The PDK used here is IHP SG13G2 with a modified .lib file: the timing, capacitance and power values were changed, while the .lef, .gds and wire RC files are unchanged. All results below are for the modified .lib, and differ from what the original PDK gives.

## src/rtl/multiplicador_secuencial.sv

```systemverilog
// Sequential shift-add multiplier (MUL/MULH/MULHSU/MULHU), one partial product per cycle.
// Define MULT_EARLY_EXIT_EN to leave CALC as soon as the remaining multiplier bits are zero.
module multiplicador_secuencial #(
  parameter int WIDTH = 32
) (
  input  logic             clk,
  input  logic             rst_n,
  input  logic             start,
  input  logic [1:0]       op,
  input  logic [WIDTH-1:0] A,
  input  logic [WIDTH-1:0] B,
  output logic             busy,
  output logic             done,
  output logic [WIDTH-1:0] R,
  output logic [1:0]       dbg_state_o
);

  // Handshake: start is taken only in IDLE when done is low; busy is high from the
  // accepting edge until done rises; done is a one-cycle pulse and R holds until the next one.

  localparam int CW = $clog2(WIDTH);
  localparam logic [CW-1:0] LAST = CW'(WIDTH - 1);

  typedef enum logic [1:0] {
    IDLE = 2'd0,
    CALC = 2'd1,
    FIX  = 2'd2
  } state_e;

  state_e             state_q;
  logic [1:0]         op_q;
  logic               sign_q;
  logic [WIDTH-1:0]   mcand_q;
  logic [2*WIDTH-1:0] prod_q;
  logic [CW-1:0]      cnt_q;
  logic               busy_q;
  logic               done_q;
  logic [WIDTH-1:0]   r_q;

  logic               a_signed, b_signed;
  logic [WIDTH-1:0]   mag_a, mag_b;
  logic [WIDTH:0]     sum;
  logic [2*WIDTH-1:0] prod_step, prod_d, prod_fix;
  logic               last_step;
  logic [WIDTH-1:0]   result;

`ifdef MULT_EARLY_EXIT_EN
  logic [WIDTH-1:0]   mplier_q;
`endif

  always_comb begin
    a_signed = (op == 2'b01) || (op == 2'b10);
    b_signed = (op == 2'b01);
    // Negating 0x80000000 yields 0x80000000, which read unsigned is exactly 2^31.
    mag_a = (a_signed && A[WIDTH-1]) ? -A : A;
    mag_b = (b_signed && B[WIDTH-1]) ? -B : B;

    sum       = {1'b0, prod_q[2*WIDTH-1:WIDTH]} + (prod_q[0] ? {1'b0, mcand_q} : '0);
    prod_step = {sum, prod_q[WIDTH-1:1]};

`ifdef MULT_EARLY_EXIT_EN
    last_step = (mplier_q[WIDTH-1:1] == '0) || (cnt_q == LAST);
    // Skipped iterations would only shift, so apply their shifts in one go.
    prod_d    = last_step ? (prod_step >> (LAST - cnt_q)) : prod_step;
`else
    last_step = (cnt_q == LAST);
    prod_d    = prod_step;
`endif

    prod_fix = sign_q ? -prod_q : prod_q;
    result   = (op_q == 2'b00) ? prod_fix[WIDTH-1:0] : prod_fix[2*WIDTH-1:WIDTH];
  end

  always_ff @(posedge clk or negedge rst_n) begin
    if (!rst_n) begin
      state_q  <= IDLE;
      op_q     <= '0;
      sign_q   <= 1'b0;
      mcand_q  <= '0;
      prod_q   <= '0;
      cnt_q    <= '0;
      busy_q   <= 1'b0;
      done_q   <= 1'b0;
      r_q      <= '0;
`ifdef MULT_EARLY_EXIT_EN
      mplier_q <= '0;
`endif
    end else begin
      case (state_q)
        IDLE: begin
          done_q <= 1'b0;
          if (start && !done_q) begin
            op_q     <= op;
            sign_q   <= (a_signed && A[WIDTH-1]) ^ (b_signed && B[WIDTH-1]);
            mcand_q  <= mag_a;
            prod_q   <= {{WIDTH{1'b0}}, mag_b};
            cnt_q    <= '0;
            busy_q   <= 1'b1;
            state_q  <= CALC;
`ifdef MULT_EARLY_EXIT_EN
            mplier_q <= mag_b;
`endif
          end
        end
        CALC: begin
          prod_q <= prod_d;
          cnt_q  <= cnt_q + 1'b1;
`ifdef MULT_EARLY_EXIT_EN
          mplier_q <= mplier_q >> 1;
`endif
          if (last_step) state_q <= FIX;
        end
        FIX: begin
          r_q     <= result;
          done_q  <= 1'b1;
          busy_q  <= 1'b0;
          state_q <= IDLE;
        end
        default: state_q <= IDLE;
      endcase
    end
  end

  assign busy        = busy_q;
  assign done        = done_q;
  assign R           = r_q;
  assign dbg_state_o = state_q;

endmodule

```

## config.mk

```make
export PLATFORM = ihp-sg13g2
export DESIGN_NAME = multiplicador_secuencial
export DESIGN_NICKNAME = d
export VERILOG_FILES = /design/src/rtl/multiplicador_secuencial.sv
export SDC_FILE = /design/constraint.sdc
export NUM_CORES = 1
export LEC_CHECK = 0
export ABC_CLOCK_PERIOD_IN_PS = 12700
export BUFFER_PORTS_ARGS = -buffer_cell sg13g2_buf_4
export CAP_MARGIN = 20
export CORE_ASPECT_RATIO = 1.4
export CORE_MARGIN = 22
export CORE_UTILIZATION = 30
export CTS_CLUSTER_DIAMETER = 50
export DETAILED_ROUTE_END_ITERATION = 8
export LIB_FILES = /design/modified/sg13g2_stdcell_typ_1p20V_25C.lib
export PLACE_DENSITY = 0.56
export SETUP_SLACK_MARGIN = 0.4
export SYNTH_ARGS = -nofsm -noshare
export SYNTH_HDL_FRONTEND = slang
export SYNTH_SLANG_ARGS = --single-unit
```

## constraint.sdc

```tcl
create_clock -name clk -period 12.7 [get_ports clk]
set_clock_uncertainty 0.2 [all_clocks]
set_input_delay 1.905 -clock clk [delete_from_list [all_inputs] [get_ports clk]]
set_output_delay 1.905 -clock clk [all_outputs]
set_load 0.02 [all_outputs]
```

## ihp-sg13g2_excerpts/config.mk

```make
# Excerpt of ihp-sg13g2/config.mk
# A value set with ?= is a default, which the design's own settings replace.
export DONT_USE_CELLS += \
sg13g2_lgcp_1 \
sg13g2_sighold \
sg13g2_slgcp_1 \
sg13g2_dfrbp_2
export IO_PLACER_V ?= Metal2
export IO_PLACER_H ?= Metal3
export CORE_MARGIN ?= 17.5
export PLACE_DENSITY ?= 0.65
export MIN_ROUTING_LAYER    ?= Metal2
export MAX_ROUTING_LAYER    ?= Metal5
```

## ihp-sg13g2_excerpts/tech.lef

```lef
# Excerpt of ihp-sg13g2/lef/sg13g2_tech.lef
LAYER Metal1
  TYPE ROUTING ;
  DIRECTION HORIZONTAL ;
  PITCH 0.42 ;
  WIDTH 0.16 ;
END Metal1
LAYER Metal2
  TYPE ROUTING ;
  DIRECTION VERTICAL ;
  PITCH 0.48 ;
  WIDTH 0.20 ;
END Metal2
LAYER Metal3
  TYPE ROUTING ;
  DIRECTION HORIZONTAL ;
  PITCH 0.42 ;
  WIDTH 0.20 ;
END Metal3
LAYER Metal4
  TYPE ROUTING ;
  DIRECTION VERTICAL ;
  PITCH 0.48 ;
  WIDTH 0.20 ;
END Metal4
LAYER Metal5
  TYPE ROUTING ;
  DIRECTION HORIZONTAL ;
  PITCH 0.42 ;
  WIDTH 0.20 ;
END Metal5
# Excerpt of ihp-sg13g2/lef/sg13g2_stdcell.lef
SITE CoreSite
  CLASS CORE ;
  SIZE 0.48 BY 3.78 ;
END CoreSite
```

## ihp-sg13g2_excerpts/setRC.tcl

```tcl
# Excerpt of ihp-sg13g2/setRC.tcl
# kohm/um and pF/um, for estimates until the routed wires are extracted.
set_layer_rc -layer Metal2 -resistance 2.53519E-03 -capacitance 1.69121E-04
set_layer_rc -layer Metal3 -resistance 1.54329E-03 -capacitance 1.82832E-04
set_layer_rc -layer Metal4 -resistance 6.31424E-04 -capacitance 1.66454E-04
set_layer_rc -layer Metal5 -resistance 6.84051E-04 -capacitance 8.57431E-05
set_wire_rc -signal -resistance 2.07259E-03 -capacitance 1.73072E-04
set_wire_rc -clock -resistance 2.48603E-03 -capacitance 1.44812E-04
```

## ihp-sg13g2_excerpts/modified/cells.lib

```liberty
/* modified .lib: these are not the original PDK's values */
/* Excerpt of the modified library that the flow read. It holds, for a selection of cell families,
   the type with the most total area after synthesis of the first run. Some cells of the worst setup
   path after synthesis of the first run are included. Delay tables are given for some arcs of that
   path, cut to the rows and columns near its slews and loads. The other tables are samples, cut to
   their first index points. Other cells, attributes and tables are omitted. */
/* /design/modified/sg13g2_stdcell_typ_1p20V_25C.lib (modified) */
library (sg13g2_stdcell_typ_1p20V_25C) {
  delay_model : table_lookup;
  capacitive_load_unit (1,pf);
  leakage_power_unit : "1pW";
  time_unit : "1ns";
  voltage_unit : "1V";
  nom_voltage : 1.2;
  power_lut_template (POWER_7x7ds1) {
    variable_1 : input_transition_time;
    variable_2 : total_output_net_capacitance;
  }
  lu_table_template (TIMING_DELAY_7x7ds1) {
    variable_1 : input_net_transition;
    variable_2 : total_output_net_capacitance;
  }
  power_lut_template (passive_POWER_7x1ds1) {
    variable_1 : input_transition_time;
  }
  cell (sg13g2_a22oi_1) {
    area : 10.8486;
    cell_leakage_power : 168.027;
    pin (Y) {
      direction : "output";
      function : "!((A1*A2)+(B1*B2))";
      timing () {
        related_pin : "A1";
        timing_sense : negative_unate;
        timing_type : combinational;
        cell_rise (TIMING_DELAY_7x7ds1) {
          index_1 ("0.0186, 0.0966");
          index_2 ("0.001, 0.0234");
          values ( \
            "0.0535345, 0.183694", \
            "0.0812077, 0.216667" \
          );
        }
      }
    }
    pin (A1) {
      direction : "input";
      capacitance : 0.0022346;
      rise_capacitance : 0.00221801;
      fall_capacitance : 0.00225119;
    }
    pin (A2) {
      direction : "input";
      capacitance : 0.0022289;
      rise_capacitance : 0.00226588;
      fall_capacitance : 0.00219192;
    }
    pin (B1) {
      direction : "input";
      capacitance : 0.00218727;
      rise_capacitance : 0.00228604;
      fall_capacitance : 0.0020885;
    }
    pin (B2) {
      direction : "input";
      capacitance : 0.00217108;
      rise_capacitance : 0.00221673;
      fall_capacitance : 0.00212544;
    }
  }
  cell (sg13g2_and2_1) {
    area : 9.072;
    cell_leakage_power : 352.282;
    pin (X) {
      direction : "output";
      function : "(A*B)";
    }
    pin (A) {
      direction : "input";
      capacitance : 0.00221203;
      rise_capacitance : 0.0022136;
      fall_capacitance : 0.00221044;
    }
    pin (B) {
      direction : "input";
      capacitance : 0.00220642;
      rise_capacitance : 0.00225286;
      fall_capacitance : 0.00215998;
    }
  }
  cell (sg13g2_and4_1) {
    area : 14.5152;
    pin (X) {
      direction : "output";
      function : "(A*B*C*D)";
      timing () {
        related_pin : "D";
        timing_sense : positive_unate;
        timing_type : combinational;
        cell_rise (TIMING_DELAY_7x7ds1) {
          index_1 ("0.174, 0.3294");
          index_2 ("0.001, 0.0234");
          values ( \
            "0.19191, 0.27787", \
            "0.224101, 0.312827" \
          );
        }
      }
    }
    pin (A) {
      direction : "input";
      capacitance : 0.0020617;
      rise_capacitance : 0.00205007;
      fall_capacitance : 0.00207333;
    }
    pin (B) {
      direction : "input";
      capacitance : 0.00217134;
      rise_capacitance : 0.00220133;
      fall_capacitance : 0.00214134;
    }
    pin (C) {
      direction : "input";
      capacitance : 0.00216734;
      rise_capacitance : 0.00220542;
      fall_capacitance : 0.00212925;
    }
    pin (D) {
      direction : "input";
      capacitance : 0.00217426;
      rise_capacitance : 0.00222056;
      fall_capacitance : 0.00212795;
    }
  }
  cell (sg13g2_buf_1) {
    area : 7.2576;
    cell_leakage_power : 294.546;
    pin (X) {
      direction : "output";
      function : "A";
    }
    pin (A) {
      direction : "input";
      capacitance : 0.00165227;
      rise_capacitance : 0.00167369;
      fall_capacitance : 0.00163086;
    }
  }
  cell (sg13g2_buf_8) {
    area : 23.5872;
    pin (X) {
      direction : "output";
      function : "A";
      timing () {
        related_pin : "A";
        timing_sense : positive_unate;
        timing_type : combinational;
        cell_rise (TIMING_DELAY_7x7ds1) {
          index_1 ("0.0186, 0.0966");
          index_2 ("0.001, 0.1872, 0.312");
          values ( \
            "0.0687206, 0.158315, 0.212271", \
            "0.115225, 0.206265, 0.260038" \
          );
        }
      }
    }
    pin (A) {
      direction : "input";
      capacitance : 0.00625302;
      rise_capacitance : 0.00635746;
      fall_capacitance : 0.00614859;
    }
  }
  cell (sg13g2_dfrbpq_1) {
    area : 48.9888;
    cell_leakage_power : 704.512;
    pin (Q) {
      direction : "output";
      function : "IQ";
      timing () {
        related_pin : "CLK";
        timing_sense : non_unate;
        timing_type : rising_edge;
        cell_rise (TIMING_DELAY_7x7ds1) {
          index_1 ("0.0186, 0.0966");
          index_2 ("0.001, 0.0234");
          values ( \
            "0.26573, 0.376645", \
            "0.329601, 0.441493" \
          );
        }
      }
    }
    pin (CLK) {
      direction : "input";
      capacitance : 0.00218805;
      rise_capacitance : 0.00234579;
      fall_capacitance : 0.00200402;
      internal_power () {
        rise_power (passive_POWER_7x1ds1) {
          index_1 ("0.0186, 0.0966, 0.174");
          values ( \
            "0.0121515, 0.0117266, 0.0117556" \
          );
        }
      }
    }
    pin (D) {
      direction : "input";
      capacitance : 0.0011215;
      rise_capacitance : 0.00111353;
      fall_capacitance : 0.00112948;
    }
    pin (RESET_B) {
      direction : "input";
      capacitance : 0.00401846;
      rise_capacitance : 0.00402631;
      fall_capacitance : 0.00401192;
    }
    ff (IQ,IQN) {
      clear : "RESET_B'";
      clocked_on : "CLK";
      next_state : "D";
    }
  }
  cell (sg13g2_inv_1) {
    area : 5.4432;
    cell_leakage_power : 101.435;
    pin (Y) {
      direction : "output";
      function : "!(A)";
      timing () {
        related_pin : "A";
        timing_sense : negative_unate;
        timing_type : combinational;
        cell_rise (TIMING_DELAY_7x7ds1) {
          index_1 ("0.0186, 0.0966, 0.174");
          index_2 ("0.001, 0.0234, 0.039");
          values ( \
            "0.0263228, 0.108668, 0.164015", \
            "0.0509868, 0.163045, 0.220598", \
            "0.0633079, 0.206118, 0.270383" \
          );
        }
      }
    }
    pin (A) {
      direction : "input";
      capacitance : 0.00263805;
      rise_capacitance : 0.00268566;
      fall_capacitance : 0.00259045;
    }
  }
  cell (sg13g2_mux2_1) {
    area : 18.144;
    cell_leakage_power : 650.335;
    pin (X) {
      direction : "output";
      function : "(!S*A0)+(S*A1)";
      timing () {
        related_pin : "A0";
        timing_sense : positive_unate;
        timing_type : combinational;
        cell_rise (TIMING_DELAY_7x7ds1) {
          index_1 ("0.0186, 0.0966, 0.174");
          index_2 ("0.001, 0.0234, 0.039");
          values ( \
            "0.0816506, 0.154637, 0.200513", \
            "0.118354, 0.191684, 0.23766", \
            "0.14333, 0.217583, 0.263707" \
          );
        }
      }
    }
    pin (A0) {
      direction : "input";
      capacitance : 0.00241908;
      rise_capacitance : 0.00245602;
      fall_capacitance : 0.00238213;
    }
    pin (A1) {
      direction : "input";
      capacitance : 0.00250961;
      rise_capacitance : 0.0025464;
      fall_capacitance : 0.00247282;
    }
    pin (S) {
      direction : "input";
      capacitance : 0.00439377;
      rise_capacitance : 0.00443403;
      fall_capacitance : 0.00435351;
    }
  }
  cell (sg13g2_nand2_1) {
    area : 7.2576;
    cell_leakage_power : 129.993;
    pin (Y) {
      direction : "output";
      function : "!(A*B)";
    }
    pin (A) {
      direction : "input";
      capacitance : 0.00291479;
      rise_capacitance : 0.00295692;
      fall_capacitance : 0.00287266;
    }
    pin (B) {
      direction : "input";
      capacitance : 0.0030079;
      rise_capacitance : 0.00312699;
      fall_capacitance : 0.0028888;
    }
  }
  cell (sg13g2_nand2b_2) {
    area : 14.5152;
    pin (Y) {
      direction : "output";
      function : "!(!A_N*B)";
      timing () {
        related_pin : "B";
        timing_sense : negative_unate;
        timing_type : combinational;
        cell_fall (TIMING_DELAY_7x7ds1) {
          index_1 ("0.174, 0.3294, 0.6408");
          index_2 ("0.001, 0.0468, 0.078");
          values ( \
            "0.0662677, 0.226881, 0.305623", \
            "0.0837267, 0.288972, 0.380849", \
            "0.108987, 0.381706, 0.498397" \
          );
        }
      }
    }
    pin (A_N) {
      direction : "input";
      capacitance : 0.00222168;
      rise_capacitance : 0.00225441;
      fall_capacitance : 0.00218895;
    }
    pin (B) {
      direction : "input";
      capacitance : 0.00567182;
      rise_capacitance : 0.00576546;
      fall_capacitance : 0.00557817;
    }
  }
  cell (sg13g2_nor2_1) {
    area : 7.2576;
    cell_leakage_power : 146.775;
    pin (Y) {
      direction : "output";
      function : "!(A+B)";
    }
    pin (A) {
      direction : "input";
      capacitance : 0.00258458;
      rise_capacitance : 0.00256035;
      fall_capacitance : 0.0026088;
    }
    pin (B) {
      direction : "input";
      capacitance : 0.0024812;
      rise_capacitance : 0.00254385;
      fall_capacitance : 0.00241854;
    }
  }
  cell (sg13g2_nor4_2) {
    area : 21.7728;
    pin (Y) {
      direction : "output";
      function : "!(A+B+C+D)";
      timing () {
        related_pin : "D";
        timing_sense : negative_unate;
        timing_type : combinational;
        cell_rise (TIMING_DELAY_7x7ds1) {
          index_1 ("0.0186, 0.0966, 0.174, 0.3294");
          index_2 ("0.001, 0.0468");
          values ( \
            "0.113324, 0.618643", \
            "0.157498, 0.665266", \
            "0.190026, 0.714962", \
            "0.235524, 0.81971" \
          );
        }
      }
    }
    pin (A) {
      direction : "input";
      capacitance : 0.00489505;
      rise_capacitance : 0.0048385;
      fall_capacitance : 0.00495159;
    }
    pin (B) {
      direction : "input";
      capacitance : 0.00485959;
      rise_capacitance : 0.00484484;
      fall_capacitance : 0.00487432;
    }
    pin (C) {
      direction : "input";
      capacitance : 0.00482125;
      rise_capacitance : 0.00484513;
      fall_capacitance : 0.00479737;
    }
    pin (D) {
      direction : "input";
      capacitance : 0.00470387;
      rise_capacitance : 0.00486088;
      fall_capacitance : 0.00454687;
    }
  }
  cell (sg13g2_o21ai_1) {
    area : 9.072;
    cell_leakage_power : 188.694;
    pin (Y) {
      direction : "output";
      function : "!((A1+A2)*B1)";
      timing () {
        related_pin : "A2";
        timing_sense : negative_unate;
        timing_type : combinational;
        cell_rise (TIMING_DELAY_7x7ds1) {
          index_1 ("0.0186, 0.0966");
          index_2 ("0.001, 0.0234, 0.039");
          values ( \
            "0.0754441, 0.27911, 0.417619", \
            "0.113388, 0.32507, 0.464034" \
          );
        }
      }
      internal_power () {
        related_pin : "B1";
        rise_power (POWER_7x7ds1) {
          index_1 ("0.0186, 0.0966, 0.174");
          index_2 ("0.001, 0.0234, 0.039");
          values ( \
            "0.00110473, 0.00143974, 0.00143476", \
            "0.00100468, 0.00128577, 0.00131119", \
            "0.00110141, 0.00119141, 0.00128036" \
          );
        }
      }
    }
    pin (A1) {
      direction : "input";
      capacitance : 0.0032704;
      rise_capacitance : 0.00336025;
      fall_capacitance : 0.00318055;
    }
    pin (A2) {
      direction : "input";
      capacitance : 0.00324038;
      rise_capacitance : 0.00342171;
      fall_capacitance : 0.00305905;
    }
    pin (B1) {
      direction : "input";
      capacitance : 0.00311334;
      rise_capacitance : 0.00320063;
      fall_capacitance : 0.00302605;
    }
  }
  cell (sg13g2_or2_1) {
    area : 9.072;
    cell_leakage_power : 186.13;
    pin (X) {
      direction : "output";
      function : "(A+B)";
    }
    pin (A) {
      direction : "input";
      capacitance : 0.00266625;
      rise_capacitance : 0.00265604;
      fall_capacitance : 0.00267645;
    }
    pin (B) {
      direction : "input";
      capacitance : 0.00248089;
      rise_capacitance : 0.00253688;
      fall_capacitance : 0.00242489;
    }
  }
  cell (sg13g2_or4_2) {
    area : 16.3296;
    pin (X) {
      direction : "output";
      function : "(A+B+C+D)";
      timing () {
        related_pin : "C";
        timing_sense : positive_unate;
        timing_type : combinational;
        cell_fall (TIMING_DELAY_7x7ds1) {
          index_1 ("0.0186, 0.0966, 0.174, 0.3294");
          index_2 ("0.001, 0.0468, 0.078");
          values ( \
            "0.342926, 0.513629, 0.587151", \
            "0.384821, 0.555644, 0.629354", \
            "0.422828, 0.594114, 0.667523", \
            "0.487994, 0.663034, 0.737382" \
          );
        }
      }
    }
    pin (A) {
      direction : "input";
      capacitance : 0.00277335;
      rise_capacitance : 0.00278489;
      fall_capacitance : 0.00276181;
    }
    pin (B) {
      direction : "input";
      capacitance : 0.00269474;
      rise_capacitance : 0.00272942;
      fall_capacitance : 0.00266006;
    }
    pin (C) {
      direction : "input";
      capacitance : 0.00266058;
      rise_capacitance : 0.0027132;
      fall_capacitance : 0.00260796;
    }
    pin (D) {
      direction : "input";
      capacitance : 0.0025683;
      rise_capacitance : 0.00268185;
      fall_capacitance : 0.00245478;
    }
  }
  cell (sg13g2_xnor2_1) {
    area : 14.5152;
    cell_leakage_power : 418.749;
    pin (Y) {
      direction : "output";
      function : "!(A^B)";
      timing () {
        related_pin : "A";
        timing_sense : non_unate;
        timing_type : combinational;
        cell_rise (TIMING_DELAY_7x7ds1) {
          index_1 ("0.0186, 0.0966");
          index_2 ("0.001, 0.0234, 0.039");
          values ( \
            "0.0799623, 0.27403, 0.40623", \
            "0.120449, 0.321317, 0.454052" \
          );
        }
      }
      internal_power () {
        related_pin : "B";
        rise_power (POWER_7x7ds1) {
          index_1 ("0.0186, 0.0966");
          index_2 ("0.001, 0.0234, 0.039");
          values ( \
            "0.0081933, 0.00815925, 0.00797336", \
            "0.00784599, 0.00800837, 0.00796891" \
          );
        }
      }
    }
    pin (A) {
      direction : "input";
      capacitance : 0.00416012;
      rise_capacitance : 0.00418469;
      fall_capacitance : 0.00413556;
    }
    pin (B) {
      direction : "input";
      capacitance : 0.00376535;
      rise_capacitance : 0.00378111;
      fall_capacitance : 0.00374959;
    }
  }
}
```

Results with the modified .lib:
### After elaboration in Yosys (flattened, before gate mapping)

Cells that the tools add are included.

| cells by class | value |
|---|---|
| add/sub/neg operators | 5 |
| multipliers | 0 |
| div/mod/pow operators | 0 |
| $lt $le $gt $ge | 0 |
| eq/ne operators | 7 |
| shifts and indexed selects | 0 |
| mux-type cells | 15 |
| bitwise logic cells | 1 |
| reductions and logical operators | 13 |

Operators by type and width:

| kind | count |
|---|---|
| $mux 32 | 4 |
| $mux 64 | 2 |
| $pmux 64 s2 | 1 |
| $neg 32->32 | 2 |
| $neg 64->64 | 1 |
| $add 32x32->33 | 1 |
| $pmux 5 s2 | 1 |
| $reduce_and 2->1 | 4 |
| $add 5x1->5 const B | 1 |
| $eq 5x5->1 const B | 1 |
| $mux 5 | 1 |
| $eq 2x1->1 const B | 2 |
| $eq 2x2->1 const B | 2 |
| $logic_not 2->1 | 2 |
| $mux 2 | 2 |
| $ne 2x2->1 const B | 2 |
| $pmux 1 s2 | 2 |
| $pmux 2 s2 | 1 |
| $reduce_bool 2->1 | 2 |
| $logic_and 1x1->1 | 3 |
| $logic_not 1->1 | 1 |
| $logic_or 1x1->1 | 1 |
| $mux 1 | 1 |
| $xor 1x1->1 | 1 |

| word-level totals | value |
|---|---|
| bits in registers | 140 |
| latch bits | 0 |
| memory bits (writable) | 0 |
| memory bits (read-only) | 0 |
| output and inout bits | 36 |
| logic and storage cells | 50 |
| memories kept | 0 |

### Longest topological paths before layout

Gate-level depths: netlist of the first run.

| depth | value |
|---|---|
| depth in word-level cells | 5 |
| gate-level depth with buffers | 18 |

### Worst setup path after synthesis of the first run

OpenSTA, ideal clock, no wires.

| path | value |
|---|---|
| path kind | input to register |
| start point | input port A[0] |
| end point | register mcand_q[31] |
| data arrival time | 5.182 ns |
| required time | 12.272 ns |
| path slack | 7.090 ns |
| cell stages on the path | 16 |
| buffers on the path | 2 |
| cell sequence | buf_16 -> nor4_2 -> and4_1 -> buf_8 -> nand4_1 -> or2_2 -> or3_1 -> nor4_2 -> nand4_1 -> nor4_2 -> nand2b_2 -> or4_2 -> nor4_2 -> nor2b_1 -> o21ai_1 -> o21ai_1 |

| on the way | value |
|---|---|
| longest elaborated chain between the ends | 2 |

Ends and longest elaborated chain:

| item | RTL line | source |
|---|---|---|
| start, declared | 10 | `input logic [WIDTH-1:0] A,` |
| $neg 32->32 | 55 | `mag_a = (a_signed && A[WIDTH-1]) ? -A : A;` |
| $mux 32 | 55 |  |
| end signal, assigned | 95 | `mcand_q <= mag_a;` |
| end, declared | 33 | `logic [WIDTH-1:0] mcand_q;` |

No other way between the ends.
A chain may end at the register's enable or synchronous reset.

### Final worst setup path of the first run

| path | value |
|---|---|
| start point | input port B[1] |
| end point | register prod_q[29] |

| on the way | value |
|---|---|
| longest elaborated chain between the ends | 4 |

Ends and longest elaborated chain:

| item | RTL line | source |
|---|---|---|
| start, declared | 11 | `input logic [WIDTH-1:0] B,` |
| $neg 32->32 | 56 | `mag_b = (b_signed && B[WIDTH-1]) ? -B : B;` |
| $mux 32 | 56 |  |
| $mux 64 | 92 | `if (start && !done_q) begin` |
| $pmux 64 s2 | 89 | `case (state_q)` |
| end signal, assigned | 96 | `prod_q <= {{WIDTH{1'b0}}, mag_b};` |
| end signal, assigned | 106 | `prod_q <= prod_d;` |
| end, declared | 34 | `logic [2*WIDTH-1:0] prod_q;` |

No other way between the ends. The select of a mux whose other input is x is not followed.

### Cells and area after synthesis of the first run, for the excerpt's cell types

Cells by type:

| cell | count | total area (µm²) |
|---|---|---|
| dfrbpq_1 | 140 | 6,858.4 |
| o21ai_1 | 225 | 2,041.2 |
| xnor2_1 | 117 | 1,698.3 |
| nand2_1 | 206 | 1,495.1 |
| buf_1 | 157 | 1,139.4 |
| a22oi_1 | 71 | 770.3 |
| nor2_1 | 87 | 631.4 |
| inv_1 | 77 | 419.1 |
| or2_1 | 24 | 217.7 |
| and2_1 | 22 | 199.6 |
| nor4_2 | 9 | 196.0 |
| mux2_1 | 6 | 108.9 |
| and4_1 | 2 | 29.0 |
| buf_8 | 1 | 23.6 |
| or4_2 | 1 | 16.3 |
| nand2b_2 | 1 | 14.5 |
| other types (20) | 320 | 3,601.6 |
| total | 1,466 | 19,460.4 |

### Slew, load and delay along the worst setup path after synthesis of the first run

OpenSTA, ideal clock, no wires.

| launch | value |
|---|---|
| path kind | input to register |
| input arrival | 1.9050 ns |

Arcs:

| cell | pins | edges | slew at the input (ns) | load (pF) | cell delay (ns) |
|---|---|---|---|---|---|
| buf_16 | A->X | fall->fall | 0.0000 | 0.0159 | 0.0700 |
| nor4_2 | B->Y | fall->rise | 0.0226 | 0.0070 | 0.2619 |
| and4_1 | D->X | rise->rise | 0.2202 | 0.0064 | 0.2222 |
| buf_8 | A->X | rise->rise | 0.0546 | 0.0111 | 0.0950 |
| nand4_1 | D->Y | rise->fall | 0.0257 | 0.0046 | 0.1255 |
| or2_2 | B->X | fall->fall | 0.1014 | 0.0108 | 0.2709 |
| or3_1 | C->X | fall->fall | 0.0738 | 0.0046 | 0.2346 |
| nor4_2 | D->Y | fall->rise | 0.0636 | 0.0088 | 0.2256 |
| nand4_1 | D->Y | rise->fall | 0.2525 | 0.0129 | 0.2669 |
| nor4_2 | D->Y | fall->rise | 0.2050 | 0.0083 | 0.2849 |
| nand2b_2 | B->Y | rise->fall | 0.2778 | 0.0143 | 0.1332 |
| or4_2 | C->X | fall->fall | 0.1042 | 0.0129 | 0.4328 |
| nor4_2 | D->Y | fall->rise | 0.1115 | 0.0045 | 0.2030 |
| nor2b_1 | B_N->Y | rise->rise | 0.1999 | 0.0034 | 0.2664 |
| o21ai_1 | A2->Y | rise->fall | 0.0902 | 0.0031 | 0.0907 |
| o21ai_1 | A2->Y | fall->rise | 0.0532 | 0.0011 | 0.0933 |

| at the end point | value |
|---|---|
| data arrival time | 5.1821 ns |
| required time | 12.2723 ns |
| path slack | 7.0902 ns |

Results with the modified .lib:
==> results of run 1 <==
## worst reg2reg max path, stage by stage, from the launching register on
cell and delay (ps):
dfrbpq_1 430, or4_1 480, or4_1 440, nor3_2 260, nand2_1 260, nor4_2 620, nand3_1 430, or3_1 410
nand3b_1 310, nor3_1 270, nor2_1 150, xnor2_1 250, nor2_1 180, a21oi_1 70, o21ai_1 100
## Yosys cell counts (4+ instances only)
cell / n
xor2_1: 62
a21oi_1: 67
nand4_1: 6
nor4_2: 9
nor2b_1: 9
a22oi_1: 71
nand3_1: 36
nor3_1: 34
o21ai_1: 225
or2_1: 24
buf_2: 4
a21o_1: 20
xnor2_1: 117
a221oi_1: 11
mux2_1: 6
nor2_1: 87
or4_1: 10
inv_1: 77
nand2b_1: 21
dfrbpq_1: 140
and2_1: 22
nor4_1: 11
and3_1: 7
buf_1: 157
or3_1: 10
nand2_1: 206
nand3b_1: 6
## stage by stage
step	total power [W]	util, %
finish	0.00258	35.9
global route	0.00275	35.9
CTS	0.00259	35.9
detailed placement	0.00197	32.3
global placement	0.00196	32.3
floorplan	0.00168	-
## final cells by class
type	instances	area, µm²
Sequential cell	140	6860
Fill cell	4229	41200
Inverter	77	419
Multi-Input combinational cell	1085	10900
Timing Repair Buffer	246	2540
Clock buffer	49	2220
Clock inverter	12	65.3
## registers in the layout (all words and copies together) (netlist names)
name / count
done: 1
dbg_state_o: 2
op_q: 2
mcand_q: 32
cnt_q: 5
sign_q: 1
busy: 1
R: 32
prod_q: 64
## power groups by stage
stage	clock (W)	combinational, W	sequential [W]
floorplan	0	0.000707	0.000976
global placement	0	0.000868	0.00109
detailed placement	0	0.000880	0.00109
CTS	0.000617	0.000886	0.00109
global route	0.000641	0.000998	0.00111
finish	0.000617	0.000881	0.00108
## worst min-delay path by stage
stage / endpoint / slack [ps]
after floorplan: cnt_q[4] / 230
after global placement: mcand_q[13] / 240
after detailed placement: R[27] / 240
after CTS: R[27] / 250
after global routing: R[27] / 260
final: R[7] / 250
## layer usage
metal	share of wire, %	track usage [%]	vias to the layer above
Metal1	-	-	5299
Metal4	3.2	0	2
Metal3	41	9.94	217
Metal5	0.046	0	-
Metal2	56	17.9	4635
## cells in the final DEF, fill, tap and decap left out, types with 62 or more instances in the layout
cell,n
xor2_1,62
o21ai_1,225
nand2_1,206
buf_4,104
nor2_1,87
inv_1,89
dfrbpq_1,140
buf_1,142
xnor2_1,117
a22oi_1,71
a21oi_1,67
## logic make-up (layout without fill, tap and decap cells)
kind of cell / count (synthesis) / count (layout) / synth area share [%]
and+or+nand+nor: 506 / 506 / 22.5
AOI/OAI and AO/OA: 394 / 394 / 19.7
buffers and inverters: 241 / 384 / 8.62
DFF: 140 / 140 / 35.2
xor gates and xnor gates: 179 / 179 / 13.4
muxes: 6 / 6 / 0.559
==> impl_metrics.py, run 1 <==
metrics = {
    "placement": {
        "dpl-instance-area_um2": 20700,
        "place_inst": 1548,
        "dp_hpwl_mm": 37.1,
        "place_ws_ps": 6570,
        "port_buffers": 104,
        "gp_congestion": 0.508,
    },
    "grt": {
        "grt_pass1_vias": 9936,
        "grt_pass1_wl_mm": 69.1,
        "track_usage_pct": 6.73,
        "antenna_found_initial": 0,
        "grt_max_degree": 17,
        "grt_overflow": 0,
    },
    "synthesis": {
        "synthCells": 1466,
        "synth_ff_type": "dfrbpq_1",
        "synth.distinct_cells": 36,
        "synth.top_cells.by_area": "dfrbpq_1 35%, o21ai_1 10%, xnor2_1 8.7%, nand2_1 7.7%, buf_1 5.9%",
        "yosysWarnings": 1,
        "ys_ff_latch": 140,
        "synth_top_area_share_pct": 35.2,
        "syn-num-nets": 1535,
        "syn-cell-area_um2": 19500,
        "syn_avg_cell_area_um2": 13.3,
        "yosysSeqAreaShare_pct": 35.2,
        "synth_largest_area_cell": "dfrbpq_1",
    },
    "clock_tree": {
        "post_cts_resized": 0,
        "clkTransAtPathRegs_ps": 20,
        "cts_buffers": 49,
        "clock_latency_ps": 340,
        "cts_hold_buffers": 0,
        "cts_setup_buffers": 0,
        "root_buffer": "buf_16",
        "cts_buffer_depth": 3,
        "cts_sinks": 140,
        "htreeDepth": 5,
        "cts_tree": "done",
    },
    "setup_path": {
        "cp.depth": 15,
        "slowest_stage": "nor4_2",
        "timing.rr.start": "prod_q[0]",
        "critPathMostFrequentCell": "nor4_2",
        "crit_fanout": 5,
        "critical-path-top-delay-family": "simple AND/OR/NAND/NOR gates",
        "cp_cell_sequence": "buf_4, or4_1, nor4_2, nand3b_1, nor4_2, nand3_1, nor4_2, nand3_1, nor4_2, nand3_1, nor2_2, nor2_1, xnor2_1, a221oi_1, a21o_1",
        "slowest_delay_ps": 420,
        "worst_setup_path_end_kind": "flop",
        "required_ps": 12640,
        "crit_end": "prod_q[29]",
        "critical_path_buf_inv_count": 1,
        "criticalPathCategory": "primary input to flop",
        "crit_start": "B[1]",
        "worstSetupStartpointType": "primary input",
        "worstPathArrival_ps": 5710,
        "r2r_cells": 14,
        "rrSetupSlack_ps": 7620,
        "reg2reg_to": "R[20]",
    },
    "detailed_routing": {
        "drtIter0Drc": 487,
        "routed-wl-metal4_mm": 1.46,
        "vias": 10153,
        "wl_metal2_mm": 25.4,
        "wl_metal3_mm": 18.7,
        "finalWirelength_mm": 45.6,
        "drt-vias-per-instance": 6.31,
        "drcViolationCount": 0,
        "avgRoutedWirePerCell_um": 28.3,
        "first_pass_iters": 5,
        "drtAntennaViolNets": 0,
    },
    "power_and_ir_drop": {
        "clock_power_share_pct": 23.9,
        "p_comb_share_pct": 34.1,
        "seq_power_share_pct": 42.0,
        "p_sw_share_pct": 31.9,
        "cellPowerDensity_nw_per_um2": 112,
        "vdd_drop_max_v": 0.00242,
        "power.leakage_nw": 6820,
        "power.internal_w": 0.00175,
        "switchingPower_w": 0.000825,
    },
    "timing": {
        "fin_setup_tns_ps": 0,
        "worst_pin_slew_ps": 760,
        "drv_fanout": 1,
        "fin_crit_sh_pct": 45.4,
        "setup_ws_ps": 6930,
        "finalMaxSlewViolations": 0,
        "whs_ps": 252,
        "slew_headroom_pct": 69.7,
        "setup_viol": 0,
        "fmax_mhz": 173,
        "hold_viol_final": 0,
        "final.min_clock_period_ps": 5770,
        "grt_setup_unrepaired": "no",
    },
    "die": {
        "coreArea_um2": 64200,
        "die_h_um": 345,
        "start_util_pct": 30.3,
        "num_io_pins": 105,
        "num_rows": 79,
        "die_area_um2": 89500,
        "nWellTaps": 0,
        "die_w_um": 259,
    },
    "finish": {
        "drive_gt1_share_pct": 10.4,
        "diodes": 0,
        "final_area_um2": 23000,
        "final_cells": 1609,
        "nets": 1668,
        "area_growth_pct": 18.3,
    },
    "run": {
        "drv_cap": 0,
    },
    "status": {
        "outcome": "complete, but fails checks",
        "violations": "fanout limit",
    },
    "min_path": {
        "hold_class": "flop to flop",
        "min-delay-start": "R[7]",
        "worstHoldPathCells": 2,
    },
}
(Power assumes the default switching activity.)
==> run 2, diff against run 1 <==
Settings changed: ABC_CLOCK_PERIOD_IN_PS 12700 to 5440.
Clock period 12.7 ns to 5.44 ns, I/O delays scaled along.
Results with the modified .lib:
==> run 2 against run 1 <==
  * The flow still finishes with violations (fanout limit)
  * Sequential power increased by 130%
  * Sequential share of layout area decreased by 0.12 points
  * Worst hold slack got worse by 3.2 ps
  * Die area unchanged
  * Critical path depth increased by 2
  * Final cell count increased by 0.75%
  * First-iteration DRC count increased by 33%
  * Power increased by 130%
  * Highest routed layer is now Metal4
  * Non-clock buffer count increased by 12
  * Setup slack got worse by 6100 ps
  * Global-route usage about the same
==> impl_metrics.py, run 2 (synthesized netlist as in run 1, its figures left out) <==
metrics = {
    "status": {
        "outcome": "complete, but fails checks",
        "violations": "fanout limit",
    },
    "placement": {
        "port_buffers": 104,
        "dp_hpwl_mm": 37.4,
        "gp_congestion": 0.510,
        "place_inst": 1554,
    },
    "timing": {
        "setup_viol": 0,
        "fin_setup_tns_ps": 0,
        "hold_viol_final": 0,
        "final.min_clock_period_ps": 4640,
        "fmax_mhz": 215,
        "worst_pin_slew_ps": 1080,
        "finalMaxSlewViolations": 0,
        "slew_headroom_pct": 57.1,
        "fin_crit_sh_pct": 85.3,
        "grt_setup_unrepaired": "no",
        "drv_fanout": 1,
    },
    "die": {
        "nWellTaps": 0,
        "coreArea_um2": 64200,
        "num_io_pins": 105,
        "die_w_um": 259,
        "start_util_pct": 30.3,
        "num_rows": 79,
        "die_h_um": 345,
        "die_area_um2": 89500,
    },
    "grt": {
        "track_usage_pct": 6.77,
        "grt_overflow": 0,
        "grt_max_degree": 17,
        "antenna_found_initial": 0,
        "grt_pass1_vias": 10201,
        "grt_pass1_wl_mm": 70.1,
    },
    "clock_tree": {
        "root_buffer": "buf_16",
        "post_cts_resized": 0,
        "htreeDepth": 5,
        "cts_tree": "done",
        "cts_hold_buffers": 0,
        "cts_sinks": 140,
        "cts_buffers": 49,
        "clkTransAtPathRegs_ps": 20,
        "cts_setup_buffers": 0,
        "cts_buffer_depth": 3,
        "clock_latency_ps": 340,
    },
    "finish": {
        "final_common_cell": "o21ai_1",
        "final_cells": 1621,
        "top_register": "prod_q",
        "final_util_pct": 36.0,
        "final_cell_mix": "225 x o21ai_1, 206 x nand2_1, 151 x buf_1",
        "area_growth_pct": 18.8,
        "largest_register_ffs": 64,
        "nets": 1680,
        "diodes": 0,
        "drive_gt1_share_pct": 10.5,
    },
    "detailed_routing": {
        "finalWirelength_mm": 45.8,
        "first_pass_iters": 5,
        "vias": 10323,
        "drt-vias-per-instance": 6.37,
        "drtAntennaViolNets": 0,
        "drtIter0Drc": 646,
        "drcViolationCount": 0,
        "avgRoutedWirePerCell_um": 28.2,
    },
    "min_path": {
        "hold_class": "flop to flop",
    },
    "setup_path": {
        "cp_cell_sequence": "buf_4, nor4_2, and4_1, nand4_1, or2_2, or3_1, nor4_2, nand4_1, buf_2, nor4_2, buf_2, nand2b_2, or4_2, nor4_2, nor2b_1, o21ai_1, o21ai_1",
        "criticalPathCategory": "primary input to flop",
        "required_ps": 5340,
        "worst_setup_path_end_kind": "flop",
        "worstSetupStartpointType": "primary input",
        "critPathMostFrequentCell": "nor4_2",
        "slowest_stage": "or4_2",
        "rrSetupSlack_ps": 1010,
        "crit_fanout": 5,
        "slowest_delay_ps": 460,
        "worstPathArrival_ps": 4540,
        "critical_path_buf_inv_count": 3,
        "critical-path-top-delay-family": "simple AND/OR/NAND/NOR gates",
    },
    "power_and_ir_drop": {
        "power.leakage_nw": 6790,
        "vdd_drop_max_v": 0.00463,
        "cellPowerDensity_nw_per_um2": 260,
    },
    "run": {
        "drv_cap": 0,
    },
}
run 2: cell types whose count changed in the layout (fill, tap and decap cells not counted):
cell	change
buf_2	+3
buf_1	+9
run 2: final cells by class:
cell class	instances	area, µm²
inverter	77	419
fill	4242	41100
timing repair buffer	258	2630
clock inverter	12	65.3
multi-input combinational	1085	10900
sequential	140	6860
clock buffer	49	2220
run 2: stage by stage:
step / hold WS, ps / instance area, µm² / setup WS, ps / power (W)
final: 249 / 23100 / 799 / 0.00602
after global routing: 272 / 23100 / 503 / 0.00641
after CTS: 252 / 23100 / 731 / 0.00604
after detailed placement: 241 / 20800 / 349 / 0.00460
after global placement: 241 / 20800 / 471 / 0.00457
after floorplan: 230 / 19500 / 919 / 0.00393
run 2: worst paths after layout:
kind / start / cells after the start / end
setup / recovery: A[1] / 17 / mcand_q[31]
hold / removal: R[30] / 2 / R[30]
setup reg to reg: prod_q[1] / 15 / R[20]
hold reg to reg: R[30] / 2 / R[30]
max in group asynchronous: rst_n / 5 / prod_q[11]
min in group asynchronous: rst_n / 1 / prod_q[38]
run 2: power by group:
group / switching [W] / internal, W
clock: 0.000371 / 0.00105
combinational: 0.00122 / 0.000853
sequential: 0.000332 / 0.00219
run 2: worst reg2reg max path, stage delays in order (launching register included):
cell	delay, ps
dfrbpq_1	360
or4_1	380
or4_1	430
nor3_2	250
nand2_1	220
nor4_2	420
nand3_1	130
buf_1	190
or3_1	320
nand3b_1	310
nor3_1	250
nor2_1	140
xnor2_1	270
nor2_1	180
a21oi_1	60
o21ai_1	100
run 2: routing by layer:
layer   track usage, %  wire length, µm
Metal2            17.9            25100
Metal3            9.91            18800
Metal4           0.285             1880
Metal5               0                0
==> run 3, diff against run 2 <==
Settings changed: CORE_UTILIZATION 30 to 61, PLACE_DENSITY 0.56 to 0.93.
Results with the modified .lib:
==> run 3 against run 2 <==
  * Largest power group unchanged
  * Sequential share of layout area is 1.0 points higher
  * Critical path depth is 2 lower
  * Via count is 9.5% higher
  * Worst hold slack improved by 7.0 ps
  * Combinational power grew 3%
  * Fmax decreased by 1.6%
  * First-iteration DRC count is 52% higher
  * The run still ends with fanout limit unresolved
  * Die area fell by 44%
  * Global-route usage increased by 5.1 points
==> impl_metrics.py, run 3 (synthesized netlist as in run 1, its figures left out) <==
metrics = {
    "finish": {
        "largest_register_ffs": 64,
        "final_cells": 1615,
        "nets": 1674,
        "final_common_cell": "o21ai_1",
        "top_register": "prod_q",
        "diodes": 0,
        "drive_gt1_share_pct": 10.5,
        "area_growth_pct": 14.9,
        "final_cell_mix": "225 x o21ai_1, 206 x nand2_1, 147 x buf_1",
        "fillCellCount": 1416,
    },
    "clock_tree": {
        "clkTransAtPathRegs_ps": 30,
        "cts_sinks": 140,
        "cts_buffer_depth": 3,
        "root_buffer": "buf_8",
        "cts_buffers": 49,
        "cts_tree": "done",
        "htreeDepth": 5,
        "cts_hold_buffers": 0,
        "clock_latency_ps": 430,
    },
    "timing": {
        "fin_crit_sh_pct": 86.7,
        "fin_setup_tns_ps": 0,
        "whs_ps": 256,
        "setup_viol": 0,
        "final.min_clock_period_ps": 4720,
        "slew_headroom_pct": 62.8,
        "finalMaxSlewViolations": 0,
        "fmax_mhz": 212,
        "worst_pin_slew_ps": 934,
        "grt_setup_unrepaired": "no",
        "hold_viol_final": 0,
        "drv_fanout": 1,
    },
    "setup_path": {
        "criticalPathCategory": "primary input to flop",
        "worst_setup_path_end_kind": "flop",
        "slowest_delay_ps": 480,
        "crit_fanout": 5,
        "slowest_stage": "or4_2",
        "critPathMostFrequentCell": "nor4_2",
        "required_ps": 5420,
        "worstPathArrival_ps": 4700,
        "cp_cell_sequence": "buf_4, nor4_2, and4_1, nand4_1, or2_2, or3_1, nor4_2, nand4_1, nor4_2, nand2b_2, or4_2, nor4_2, nor2b_1, o21ai_1, o21ai_1",
        "worstSetupStartpointType": "primary input",
    },
    "detailed_routing": {
        "routed-wl-metal4_mm": 5.17,
        "vias": 11307,
        "finalWirelength_mm": 45.1,
        "drtIter0Drc": 980,
        "drtAntennaViolNets": 0,
        "drcViolationCount": 0,
        "drt-vias-per-instance": 7.00,
        "wl_metal2_mm": 23.3,
        "first_pass_iters": 5,
        "avgRoutedWirePerCell_um": 27.9,
        "wl_metal3_mm": 16.6,
    },
    "placement": {
        "dp_hpwl_mm": 33.9,
        "port_buffers": 104,
        "place_inst": 1550,
        "gp_congestion": 0.536,
    },
    "die": {
        "die_w_um": 195,
        "nWellTaps": 0,
        "die_h_um": 255,
        "start_util_pct": 62.1,
        "coreArea_um2": 31300,
        "num_rows": 55,
        "die_area_um2": 49800,
        "num_io_pins": 105,
    },
    "min_path": {
        "hold_class": "flop to flop",
    },
    "power_and_ir_drop": {
        "cellPowerDensity_nw_per_um2": 255,
        "vdd_drop_max_v": 0.00240,
        "power.leakage_nw": 1690,
    },
    "status": {
        "outcome": "complete, but fails checks",
        "violations": "fanout limit",
    },
    "grt": {
        "grt_overflow": 0,
        "grt_pass1_wl_mm": 69.7,
        "grt_max_degree": 17,
        "antenna_found_initial": 0,
        "track_usage_pct": 11.8,
        "grt_pass1_vias": 10272,
    },
    "run": {
        "drv_cap": 0,
    },
}
[run 3: changes by cell type in the layout (fill, tap and decap cells not counted)]
cell,previous run,this run
buf_8,0,33
buf_16,49,16
buf_1,151,147
buf_2,3,1
[run 3: layout make-up]
type | count | area [µm²] | share of cell area [%]
Multi-Input combinational cell | 1085 | 10900 | 48.9
Sequential cell | 140 | 6860 | 30.7
Timing Repair Buffer | 252 | 2590 | 11.6
Clock buffer | 49 | 1500 | 6.73
Inverter | 77 | 419 | 1.87
Clock inverter | 12 | 65.3 | 0.292
[run 3: per-layer routing]
layer   part of all wire [%]  track usage (%)
Metal2                    52             33.8
Metal3                    37             14.9
Metal5                  0.16                0
Metal4                    11             1.19
[run 3: worst paths after layout]
path                                     to  startpoint  slack (ps)  depth (start not counted)
worst max register to register        R[20]   prod_q[0]         860                         15
worst max-delay path            mcand_q[31]        A[1]         720                         15
min in group asynchronous        prod_q[21]       rst_n         480                          1
worst min register to register         R[8]        R[8]         260                          2
worst min-delay path                   R[8]        R[8]         260                          2
max in group asynchronous        prod_q[57]       rst_n        3330                          5
[run 3: where the power goes]
group | internal, W | total (W) | switching (W)
sequential | 0.00219 | 0.00253 | 0.000344
combinational | 0.000852 | 0.00214 | 0.00129
clock | 0.000703 | 0.00103 | 0.000323
total | 0.00374 | 0.00570 | 0.00196
[run 3: timing repair]
action | in CTS | in global routing
gates resized for setup | 0 | 0
endpoints found under the setup margin | 0 | 4
setup buffers | 0 | 4
[run 3: worst max-delay path: cells and delay by family]
kind	cells	cell delay [ps]
buffers and inverters	1	80
AO/OA/AOI/OAI	2	200
AND/OR/NAND/NOR	12	3600
[run 3: per-stage QoR]
stage	utilization [%]	instance area (µm²)	total power [W]	setup WS [ps]
3_5_place_dp	66.2	20800	0.00455	289
4_1_cts	71.3	22300	0.00564	654
2_1_floorplan	-	19500	0.00393	919
5_1_grt	71.4	22400	0.00599	445
3_3_place_gp	66.2	20800	0.00445	499
6_report	71.4	22400	0.00570	724
